**src/rtl/conv_pool_read_addr_gen_pkg.sv**
```systemverilog
// Shared sizing helpers and FSM encoding for the conv/pool read-address generator.
package conv_pkg;

  typedef enum logic [1:0] {
    IDLE,
    RUN,
    DONE
  } fsmState_t;

  // Bits needed to hold v distinct values; never less than one.
  function automatic int unsigned clog2(input int unsigned v);
    int unsigned r;
    r = 0;
    for (int unsigned i = 0; i < 32; i++) begin
      if ((64'd1 << i) < 64'(v)) r = i + 1;
    end
    return (r == 0) ? 1 : r;
  endfunction

  function automatic int unsigned calcOw(input int unsigned imgW, input int unsigned ksz,
                                         input int unsigned pool);
    return (pool == 0 || ksz > imgW) ? 0 : (imgW - ksz + 1) / pool;
  endfunction

  function automatic int unsigned calcOh(input int unsigned imgH, input int unsigned ksz,
                                         input int unsigned pool);
    return (pool == 0 || ksz > imgH) ? 0 : (imgH - ksz + 1) / pool;
  endfunction

  function automatic int unsigned calcPlane(input int unsigned imgW, input int unsigned imgH);
    return imgW * imgH;
  endfunction

endpackage

```
**src/rtl/conv_pool_read_addr_gen_wrap_counter.sv**
```systemverilog
// One mixed-radix digit: counts 0..MAXV, wraps to zero and reports carry-out.
module conv_wrap_counter #(
  parameter int unsigned WL   = 4,
  parameter int unsigned MAXV = 9
) (
  input  logic          iCLK,
  input  logic          iRST,
  input  logic          iCLR,
  input  logic          iEN,
  output logic [WL-1:0] oCNT,
  output logic          oLAST,
  output logic          oWRAP
);

  assign oLAST = (oCNT == WL'(MAXV));
  assign oWRAP = iEN && oLAST;

  always_ff @(posedge iCLK) begin
    if (iRST || iCLR) begin
      oCNT <= '0;
    end else if (iEN) begin
      oCNT <= oLAST ? '0 : oCNT + 1'b1;
    end
  end

endmodule

```
**src/rtl/conv_pool_read_addr_gen.sv**
```systemverilog
// Read-address generator for a CONV KSZxKSZ + POOL stage: walks taps, channels,
// pool sub-positions, filter repeats, pooled column and pooled row.
module conv_pool_read_addr_gen
  import conv_pkg::*;
#(
  parameter int unsigned IMG_W = 14,
  parameter int unsigned IMG_H = 18,
  parameter int unsigned KSZ   = 3,
  parameter int unsigned POOL  = 2,
  parameter int unsigned NCH   = 1,
  parameter int unsigned NREP  = 112,
  parameter int unsigned AW    = 9
) (
  input  logic          iCLK,
  input  logic          iRST,
  input  logic          iSTART,
  input  logic [AW-1:0] iBASE,
  input  logic          iREADY,
  output logic          oVALID,
  output logic [AW-1:0] oADDR,
  output logic          oACC_LAST,
  output logic          oPOOL_LAST,
  output logic          oBUSY,
  output logic          oDONE
);

  localparam int unsigned OW    = calcOw(IMG_W, KSZ, POOL);
  localparam int unsigned OH    = calcOh(IMG_H, KSZ, POOL);
  localparam int unsigned PLANE = calcPlane(IMG_W, IMG_H);
  localparam int unsigned NDIG  = 8;

  // Digit order, innermost first: kx, ky, c, dx, dy, r, ox, oy.
  localparam int unsigned DIG_MAX  [NDIG] = '{KSZ - 1, KSZ - 1, NCH - 1, POOL - 1,
                                              POOL - 1, NREP - 1, OW - 1, OH - 1};
  localparam int unsigned DIG_STEP [NDIG] = '{1, IMG_W, PLANE, 1, IMG_W, 0, POOL, POOL * IMG_W};

  if (KSZ > IMG_W || KSZ > IMG_H) begin : gChkKsz
    $error("conv_pool_read_addr_gen: kernel larger than input map");
  end
  if (OW < 1 || OH < 1) begin : gChkOut
    $error("conv_pool_read_addr_gen: pooled output map is empty");
  end
  if (NCH < 1 || NREP < 1 || POOL < 1) begin : gChkCnt
    $error("conv_pool_read_addr_gen: NCH, NREP and POOL must be at least 1");
  end

  fsmState_t     state;
  logic [AW-1:0] base;
  logic [AW-1:0] off     [NDIG];
  logic [AW-1:0] offNext [NDIG];
  logic [AW-1:0] addrNext;
  logic [NDIG:0] en;
  logic [NDIG-1:0] last;
  logic          fire;
  logic          startOk;

  assign fire    = oVALID && iREADY;
  assign startOk = (state == IDLE) && iSTART;
  assign en[0]   = fire;

  // Each digit carries a running address offset (count*step) so the address is a
  // plain sum of registers; a wrapping digit zeroes its offset instead of multiplying.
  for (genvar g = 0; g < NDIG; g++) begin : gDig
    localparam int unsigned WL = clog2(DIG_MAX[g] + 1);
    logic [WL-1:0] cnt;

    conv_wrap_counter #(
      .WL  (WL),
      .MAXV(DIG_MAX[g])
    ) uCnt (
      .iCLK (iCLK),
      .iRST (iRST),
      .iCLR (startOk),
      .iEN  (en[g]),
      .oCNT (cnt),
      .oLAST(last[g]),
      .oWRAP(en[g+1])
    );

    assign offNext[g] = !en[g] ? off[g] : (last[g] ? '0 : off[g] + AW'(DIG_STEP[g]));

    always_ff @(posedge iCLK) begin
      if (!iRST) assert (32'(cnt) <= DIG_MAX[g]);
    end
  end

  always_comb begin
    addrNext = base;
    for (int unsigned i = 0; i < NDIG; i++) addrNext = addrNext + offNext[i];
  end

  assign oACC_LAST  = oVALID && last[0] && last[1] && last[2];
  assign oPOOL_LAST = oACC_LAST && last[3] && last[4];

  always_ff @(posedge iCLK) begin
    if (iRST) begin
      state  <= IDLE;
      base   <= '0;
      oADDR  <= '0;
      oVALID <= 1'b0;
      oBUSY  <= 1'b0;
      oDONE  <= 1'b0;
      for (int unsigned i = 0; i < NDIG; i++) off[i] <= '0;
    end else begin
      unique case (state)
        IDLE: begin
          oDONE <= 1'b0;
          if (iSTART) begin
            base   <= iBASE;
            oADDR  <= iBASE;
            oVALID <= 1'b1;
            oBUSY  <= 1'b1;
            state  <= RUN;
            for (int unsigned i = 0; i < NDIG; i++) off[i] <= '0;
          end
        end
        RUN: begin
          if (fire) begin
            for (int unsigned i = 0; i < NDIG; i++) off[i] <= offNext[i];
            oADDR <= addrNext;
            if (en[NDIG]) begin
              oVALID <= 1'b0;
              oBUSY  <= 1'b0;
              oDONE  <= 1'b1;
              state  <= DONE;
            end
          end
        end
        DONE: begin
          oDONE <= 1'b0;
          state <= IDLE;
        end
        default: state <= IDLE;
      endcase
    end
  end

  always_ff @(posedge iCLK) begin
    if (!iRST && startOk)
      assert (64'(iBASE) + 64'(NCH) * 64'(PLANE) <= (64'd1 << AW))
      else $warning("conv_pool_read_addr_gen: base + channel span exceeds address space, addresses wrap");
  end

endmodule

```
**config.mk**
```make
export PLATFORM = ihp-sg13g2
export DESIGN_NAME = conv_pool_read_addr_gen
export DESIGN_NICKNAME = d
export VERILOG_FILES = /design/src/rtl/conv_pool_read_addr_gen_pkg.sv /design/src/rtl/conv_pool_read_addr_gen_wrap_counter.sv /design/src/rtl/conv_pool_read_addr_gen.sv
export SDC_FILE = /design/constraint.sdc
export NUM_CORES = 1
export LEC_CHECK = 0
export ABC_AREA = 1
export BUFFER_PORTS_ARGS = -buffer_cell sg13g2_buf_2
export CORE_MARGIN = 17
export CORE_UTILIZATION = 60
export DETAILED_ROUTE_END_ITERATION = 8
export GPL_TIMING_DRIVEN = 0
export PLACE_DENSITY = 0.79
export SYNTH_ARGS = -nofsm -noshare
export SYNTH_HDL_FRONTEND = slang
export SYNTH_HIERARCHICAL = 1
export SYNTH_SLANG_ARGS = --single-unit
export TNS_END_PERCENT = 10
```
**constraint.sdc**
```tcl
create_clock -name iCLK -period 6.8 [get_ports iCLK]
set_clock_uncertainty 0.15 [all_clocks]
set_input_delay 0 -clock iCLK [delete_from_list [all_inputs] [get_ports iCLK]]
set_output_delay 0 -clock iCLK [all_outputs]
set_load 0.1 [all_outputs]
```
After elaboration in Yosys (flattened, before gate mapping)

Memories as Yosys holds them, arrays and structs flattened.
Index checks and enable logic that the tools add are counted.

Logic and storage cells: 153
Memory bits (writable): 72
Bits of input ports: 13
Bits in latches: 0
Bits in registers: 42
Memories kept: 1
Output and inout port bits: 14
ROM bits: 0

Memories:

| memory | words | bits a word | read ports | clocked after memory_dff | wr ports | RTL line                      | source |
|---|---|---|---|---|---|---|---|
| off    | 8     | 9           | 8          | 0                        | 8        | conv_pool_read_addr_gen.sv:49 | `logic [AW-1:0] off [NDIG];` |

Shifts and indexed selects: 0
Multipliers: 0
$lt $le $gt $ge: 0
Equal/unequal tests: 10
Add/subtract/negate cells: 23
Mux-type cells: 64
Reductions and logical operators: 25
Bitwise operators: 17
Divide/modulo/power cells: 0

Operators with widths:

| operator                                                         | count |
|---|---|
| 9-bit two-way mux                                                | 34 |
| 9-bit adder                                                      | 8 |
| 9-bit by 1-bit adder with 9-bit output (second input constant)   | 2 |
| 9-bit by 4-bit adder with 9-bit output (second input constant)   | 2 |
| 1-bit two-way mux                                                | 18 |
| 9-bit case mux with 2 select lines                               | 1 |
| 1-bit OR                                                         | 16 |
| 1-bit logical AND                                                | 15 |
| 2-bit two-way mux                                                | 5 |
| 9-bit by 2-bit adder with 9-bit output (second input constant)   | 1 |
| 9-bit by 5-bit adder with 9-bit output (second input constant)   | 1 |
| 9-bit by 8-bit adder with 9-bit output (second input constant)   | 1 |
| 3-bit AND reduction                                              | 3 |
| 7-bit by 1-bit adder with 7-bit output (second input constant)   | 1 |
| 7-bit == test (second input constant)                            | 1 |
| 7-bit two-way mux                                                | 1 |
| 3-bit by 1-bit adder with 3-bit output (second input constant)   | 2 |
| 2-bit == test (second input constant)                            | 3 |
| 3-bit == test (second input constant)                            | 2 |
| 3-bit two-way mux                                                | 2 |
| 2-bit by 1-bit adder with 2-bit output (second input constant)   | 2 |
| 2-bit by 1-bit != test with 1-bit output (second input constant) | 2 |
| 1-bit case mux with 2 select lines                               | 2 |
| 2-bit case mux with 2 select lines                               | 1 |
| 10 further kinds                                                 | 13 |

Longest topological paths before layout

Gate-level depths: netlist of run 1.

Depth after elaboration: 13
Depth in mapped cells: 46

Modules after synthesis

Netlist of run 1, hierarchy kept.

By module, submodules not included:

| module                               | area each (um^2) | times used | cells an instance |
|---|---|---|---|
| conv_pool_read_addr_gen              | 12,776.7         | 1          | 1,032 |
| conv_wrap_counter (gDig[5].uCnt)     | 636.9            | 1          | 43 |
| conv_wrap_counter (gDig[0].uCnt ...) | 186.9            | 2          | 12 |
| conv_wrap_counter (gDig[6].uCnt)     | 319.3            | 1          | 22 |
| conv_wrap_counter (gDig[7].uCnt)     | 312.1            | 1          | 21 |
| conv_wrap_counter (gDig[3].uCnt ...) | 132.5            | 2          | 11 |
| conv_wrap_counter (gDig[2].uCnt)     | 36.3             | 1          | 5 |

Worst setup path after synthesis of run 1

Ideal clock, no wire load.

Kind: register to register
From: register, netlist name oBUSY
To: register oADDR[8]
Arrival: 4.159 ns
Stages on the path, launching flop included: 36
Setup slack: 2.371 ns
Buffers on the path: 2
Cell sequence: dfrbpq_1 -> nand2_2 -> inv_2 -> and2_1 -> and2_1 -> buf_1 -> nand2_2 -> inv_1 -> nand2_2 -> inv_1 -> nand3_1 -> nor2_2 -> nand2_1 -> inv_1 -> nand3_1 -> nor2_1 -> buf_4 -> nand2_1 -> nor2b_1 -> nand2_1 -> nand2b_1 -> nand3_1 -> xnor2_1 -> xor2_1 -> xnor2_1 -> xnor2_1 -> xnor2_1 -> xnor2_1 -> xnor2_1 -> xnor2_1 -> xnor2_1 -> nand2_2 -> nand3_1 -> nand3_1 -> nand2_2 -> nand2_2

RTL lines:

| what                 | RTL line                       | source |
|---|---|---|
| to (signal assigned) | conv_pool_read_addr_gen.sv:110 | `oADDR <= iBASE;` |
| to (signal assigned) | conv_pool_read_addr_gen.sv:120 | `oADDR <= addrNext;` |
| to (decl)            | conv_pool_read_addr_gen.sv:20  | `output logic [AW-1:0] oADDR,` |

==> results.ini, run 1 <==
[run_status]
status = complete, but fails checks
violations = fanout limit

[die]
num_rows = 40
coreArea_um2 = 23600
initial_core_util_pct = 62.3
die_h_um = 191
num_io_pins = 27
dieWidth_um = 191
die-area_um2 = 36300
taps = 0

[worst_setup_path]
startpoint_type = flop
worstReg2RegEnd = oADDR[7]
criticalPathCategory = flop to flop
max_stage_delay_ns = 0.23
r2r_slack_ns = 1.76
cp_common_cell = xnor2_1
timing.rr.start = oBUSY
cp_data_required_time_ns = 6.89
rr_worst_depth = 34
worstPathMaxFanout = 7
crit_slowest_cell = dfrbpq_1
cp.arrival_ns = 5.14
worstSetupEndpointType = flop

[route]
wirelength_metal2_mm = 15.4
wl_per_cell_um = 20.9
post-route-drc-count = 0
postRouteAntennaNets = 0
wl_metal3_mm = 12.5
routed_wl_mm = 29.2
vias_per_cell = 5.51
firstDrtPassIters = 5
vias = 7707
route.metal4.wl_mm = 1.30
drt-initial-drc-count = 481

[timing]
fin_crit_sh_pct = 74.2
finalCriticalPeriod_ns = 5.04
rsz0062_at_grt = no
setup_viol = 0
hold_viol = 0
drv_fanout = 1
tightest_slew_ns = 0.309
tns_ns = 0
fmax_mhz = 198
slew_headroom_pct = 87.7
slew_violations = 0
setup_ws_ns = 1.76

[clock_network]
cts_root_buf = buf_8
cts_made_buffers = 49
cts_setup_buffers = 0
clock_path_buffers = 3
clk_pin_slew_ns = 0.02
htreeDepth = 5
ctsHoldBuffers = 13
cts_tree = done
cts_resized = 0
clock-sinks = 113
clk_latency_ns = 0.37

[worst_hold_path]
hold_depth = 4
min_from = iBASE[7]
hold_path.class = input pin to flop
min_to = base[7]

[final_layout]
mostFrequentLayoutCell = nand2_1
layout_common_cells = nand2_1, inv_1, tiehi
stdcell_count = 1398
layout-drive-gt1-share_pct = 11.3
area_growth_pct = 20.1
finalNetCount = 1398
fillers = 1098
antenna_cells = 0

[grt]
grt_pass1_vias = 7626
grt_pass1_wl_mm = 47.0
antenna_found_initial = 0
track_usage_pct = 11.1
grt_max_degree = 17
globalRoute.totalOverflow = 0

[run]
drv_cap = 0

[place]
place_congestion = 0.446
hpwl_mm = 22.4
dp_slack_ns = 1.88
io_buffers = 26
dpl.cell_count = 1321

[logic_synthesis]
synth_area_um2 = 14700
yosysWarningCount = 11
syn_avg_cell_area_um2 = 12.6
synth_cells = 1167

[power_and_ir_drop]
p_per_area_nw_per_um2 = 114
ir_worst_vdd_v = 0.00288
leakage_uw = 0.478

==> per-stage QoR <==
stage / util [%] / hold slack (ns) / power [uW] / instance area (um2)
after global routing: 74.9 / 0.101 / 2070 / 17700
after CTS: 74.9 / 0.0472 / 2010 / 17700
after floorplan: - / -0.0440 / 1000 / 15500
final: 74.9 / 0.0921 / 2010 / 17700
after global placement: 66.6 / 0.0372 / 1030 / 15700
after detailed placement: 67.3 / 0.0472 / 1030 / 15900
==> flip-flops by register name (all words and copies together) (netlist names) <==
name            cells
base                9
gDig.uCnt/oCNT     19
oADDR               9
oBUSY               1
oDONE               1
off                72
state               2
==> worst max-delay path by stage <==
stage	depth (start not counted)	end	startpoint
CTS	34	oADDR[7]	oBUSY
global route	42	oADDR[7]	oBUSY
global placement	34	oADDR[7]	oBUSY
floorplan	35	oADDR[8]	oBUSY
finish	34	oADDR[7]	oBUSY
detailed placement	34	oADDR[7]	oBUSY
==> final cells by class <==
type	count	area, um2	area share (%)
tie	114	827	4.68
clock buffer	49	1500	8.51
multi-input combinational	859	7940	44.9
clock inverter	15	81.6	0.462
inverter	156	867	4.91
timing repair buffer	62	615	3.48
buffer	30	296	1.67
sequential	113	5540	31.3
==> report_power, final <==
group / switching [uW] / internal [uW]
Sequential: 4.23 / 914
Clock: 276 / 702
Combinational: 80.5 / 33.0
Total: 361 / 1650
==> per-layer routing <==
layer / part of all wire [%] / up-vias / GRT usage, %
Metal1: - / 4111 / -
Metal4: 4.4 / 9 / 0.331
Metal3: 43 / 215 / 17.3
Metal2: 53 / 3372 / 28.2
Metal5: 0.10 / - / 0
==> worst max-delay path, delay by kind of cell (launching register included) <==
family | cells | cell delay (ns)
buffers and inverters | 6 | 0.80
AOI/OAI and AO/OA | 1 | 0.05
and+or+nand+nor | 17 | 2.11
xor gates and xnor gates | 10 | 1.60
DFF | 1 | 0.23
Note: power is estimated with default switching activity, not from simulation.
==> run 2: changes to the inputs <==
==> constraint.sdc (replaced) <==
create_clock -name iCLK -period 5.2 [get_ports iCLK]
set_clock_uncertainty 0.15 [all_clocks]
set_input_delay 0 -clock iCLK [delete_from_list [all_inputs] [get_ports iCLK]]
set_output_delay 0 -clock iCLK [all_outputs]
set_load 0.1 [all_outputs]
==> results.ini, run 2 (same netlist as run 1, synthesis figures left out) <==
[run_status]
status = complete, but fails checks
violations = fanout limit

[timing]
rsz0062_at_grt = no
fmax_mhz = 211
fin_crit_sh_pct = 91.2
tns_ns = 0
drv_fanout = 1
slew_violations = 0
whs_ns = 0.0910
setup_viol = 0
finalCriticalPeriod_ns = 4.74
tightest_slew_ns = 0.300
slew_headroom_pct = 88.1
hold_viol = 0

[worst_hold_path]
min_from = iBASE[7]
min_to = base[7]
hold_depth = 4
hold_path.class = input pin to flop

[route]
vias = 7742
postRouteAntennaNets = 0
drt-initial-drc-count = 482
firstDrtPassIters = 5
vias_per_cell = 5.51
post-route-drc-count = 0
wl_per_cell_um = 20.9
routed_wl_mm = 29.3

[worst_setup_path]
r2r_slack_ns = 0.46
worstSetupEndpointType = flop
max_stage_delay_ns = 0.23
worstPathMaxFanout = 7
startpoint_type = flop
cp_common_cell = xnor2_1
criticalPathCategory = flop to flop
cp_data_required_time_ns = 5.29
worstReg2RegEnd = oADDR[7]
cp.arrival_ns = 4.83
timing.rr.start = oBUSY
rr_worst_depth = 33
crit_slowest_cell = dfrbpq_1

[power_and_ir_drop]
p_per_area_nw_per_um2 = 148
leakage_uw = 0.476
ir_worst_vdd_v = 0.00783

[die]
initial_core_util_pct = 62.3
die_h_um = 191
num_rows = 40
num_io_pins = 27
dieWidth_um = 191
coreArea_um2 = 23600
die-area_um2 = 36300
taps = 0

[clock_network]
clock-sinks = 113
cts_tree = done
clk_latency_ns = 0.37
cts_root_buf = buf_8
clock_path_buffers = 3
clk_pin_slew_ns = 0.02
cts_made_buffers = 49
htreeDepth = 5

[place]
hpwl_mm = 22.4
io_buffers = 26
place_congestion = 0.446

[grt]
grt_max_degree = 17
grt_use_metal2_pct = 28.2
grt_pass1_vias = 7626
track_usage_pct = 11.1
grt-busiest-layer = Metal2
globalRoute.totalOverflow = 0
metal4_usage_pct = 0.331
antenna_found_initial = 0
grt_pass1_wl_mm = 47.0
gr-usage-metal3_pct = 17.3

[final_layout]
finalNetCount = 1404
layout-drive-gt1-share_pct = 11.5
layout_common_cells = nand2_1, inv_1, tiehi
regMostFlops = off
antenna_cells = 0
mostFrequentLayoutCell = nand2_1
fillers = 1090
area_growth_pct = 20.5
biggestRegsByFlops = off: 72 flops, gDig.uCnt/oCNT: 19 flops
largest_register_ffs = 72

[run]
drv_cap = 0

-- run 2: cell type report --
cell class / count / area (um2) / share of cell area [%]
clock inverter: 15 / 81.6 / 0.461
sequential: 113 / 5540 / 31.2
tie: 114 / 827 / 4.67
buffer: 29 / 288 / 1.63
timing repair buffer: 69 / 668 / 3.77
clock buffer: 49 / 1500 / 8.49
inverter: 156 / 867 / 4.89
multi-input combinational: 859 / 7950 / 44.9
-- run 2: worst max-delay path: cells and delay by family (launching register included) --
kind	cells	cell delay, ns
AOI/OAI and AO/OA	1	0.05
xor gates and xnor gates	10	1.58
buffers and inverters	5	0.58
DFF	1	0.23
and+or+nand+nor	17	2.03
-- run 2: worst max-delay path by stage --
stage | startpoint | to | slack, ns | depth (start not counted)
2_1_floorplan | oBUSY | oADDR[8] | 0.77 | 35
3_3_place_gp | oBUSY | oADDR[7] | 0.36 | 34
3_5_place_dp | oBUSY | oADDR[7] | 0.28 | 34
4_1_cts | oBUSY | oADDR[7] | 0.24 | 34
5_1_grt | oBUSY | oADDR[7] | 0.009 | 41
6_report | oBUSY | oADDR[7] | 0.46 | 33
-- run 2: metrics by stage --
step           power, uW  utilization, %  setup WS (ns)  cell area (um2)  std cells
6_report            2630            75.1          0.459            17700       1404
5_1_grt             2700            75.1        0.00858            17700       1404
4_1_cts             2630            74.9          0.237            17700       1398
3_5_place_dp        1350            67.3          0.278            15900       1321
3_3_place_gp        1340            66.6          0.360            15700       1298
2_1_floorplan       1310               -          0.771            15500       1272
-- run 2: report_power, final --
group          internal (uW)  switching (uW)
Combinational           43.1             105
Clock                    919             361
Sequential              1200            5.68
-- run 2: repair_timing --
item / 4_1_cts / 5_1_grt
resized for setup: 0 / 3
endpoints found under the hold margin: 44 / 0
hold buffers: 13 / 0
setup endpoints to repair: 0 / 4
setup buffers: 0 / 7
-- run 2: routing by layer --
layer / share of wire [%] / wire, um
Metal2: 52 / 15300
Metal4: 4.9 / 1430
Metal3: 43 / 12600
Metal5: 0.044 / 13
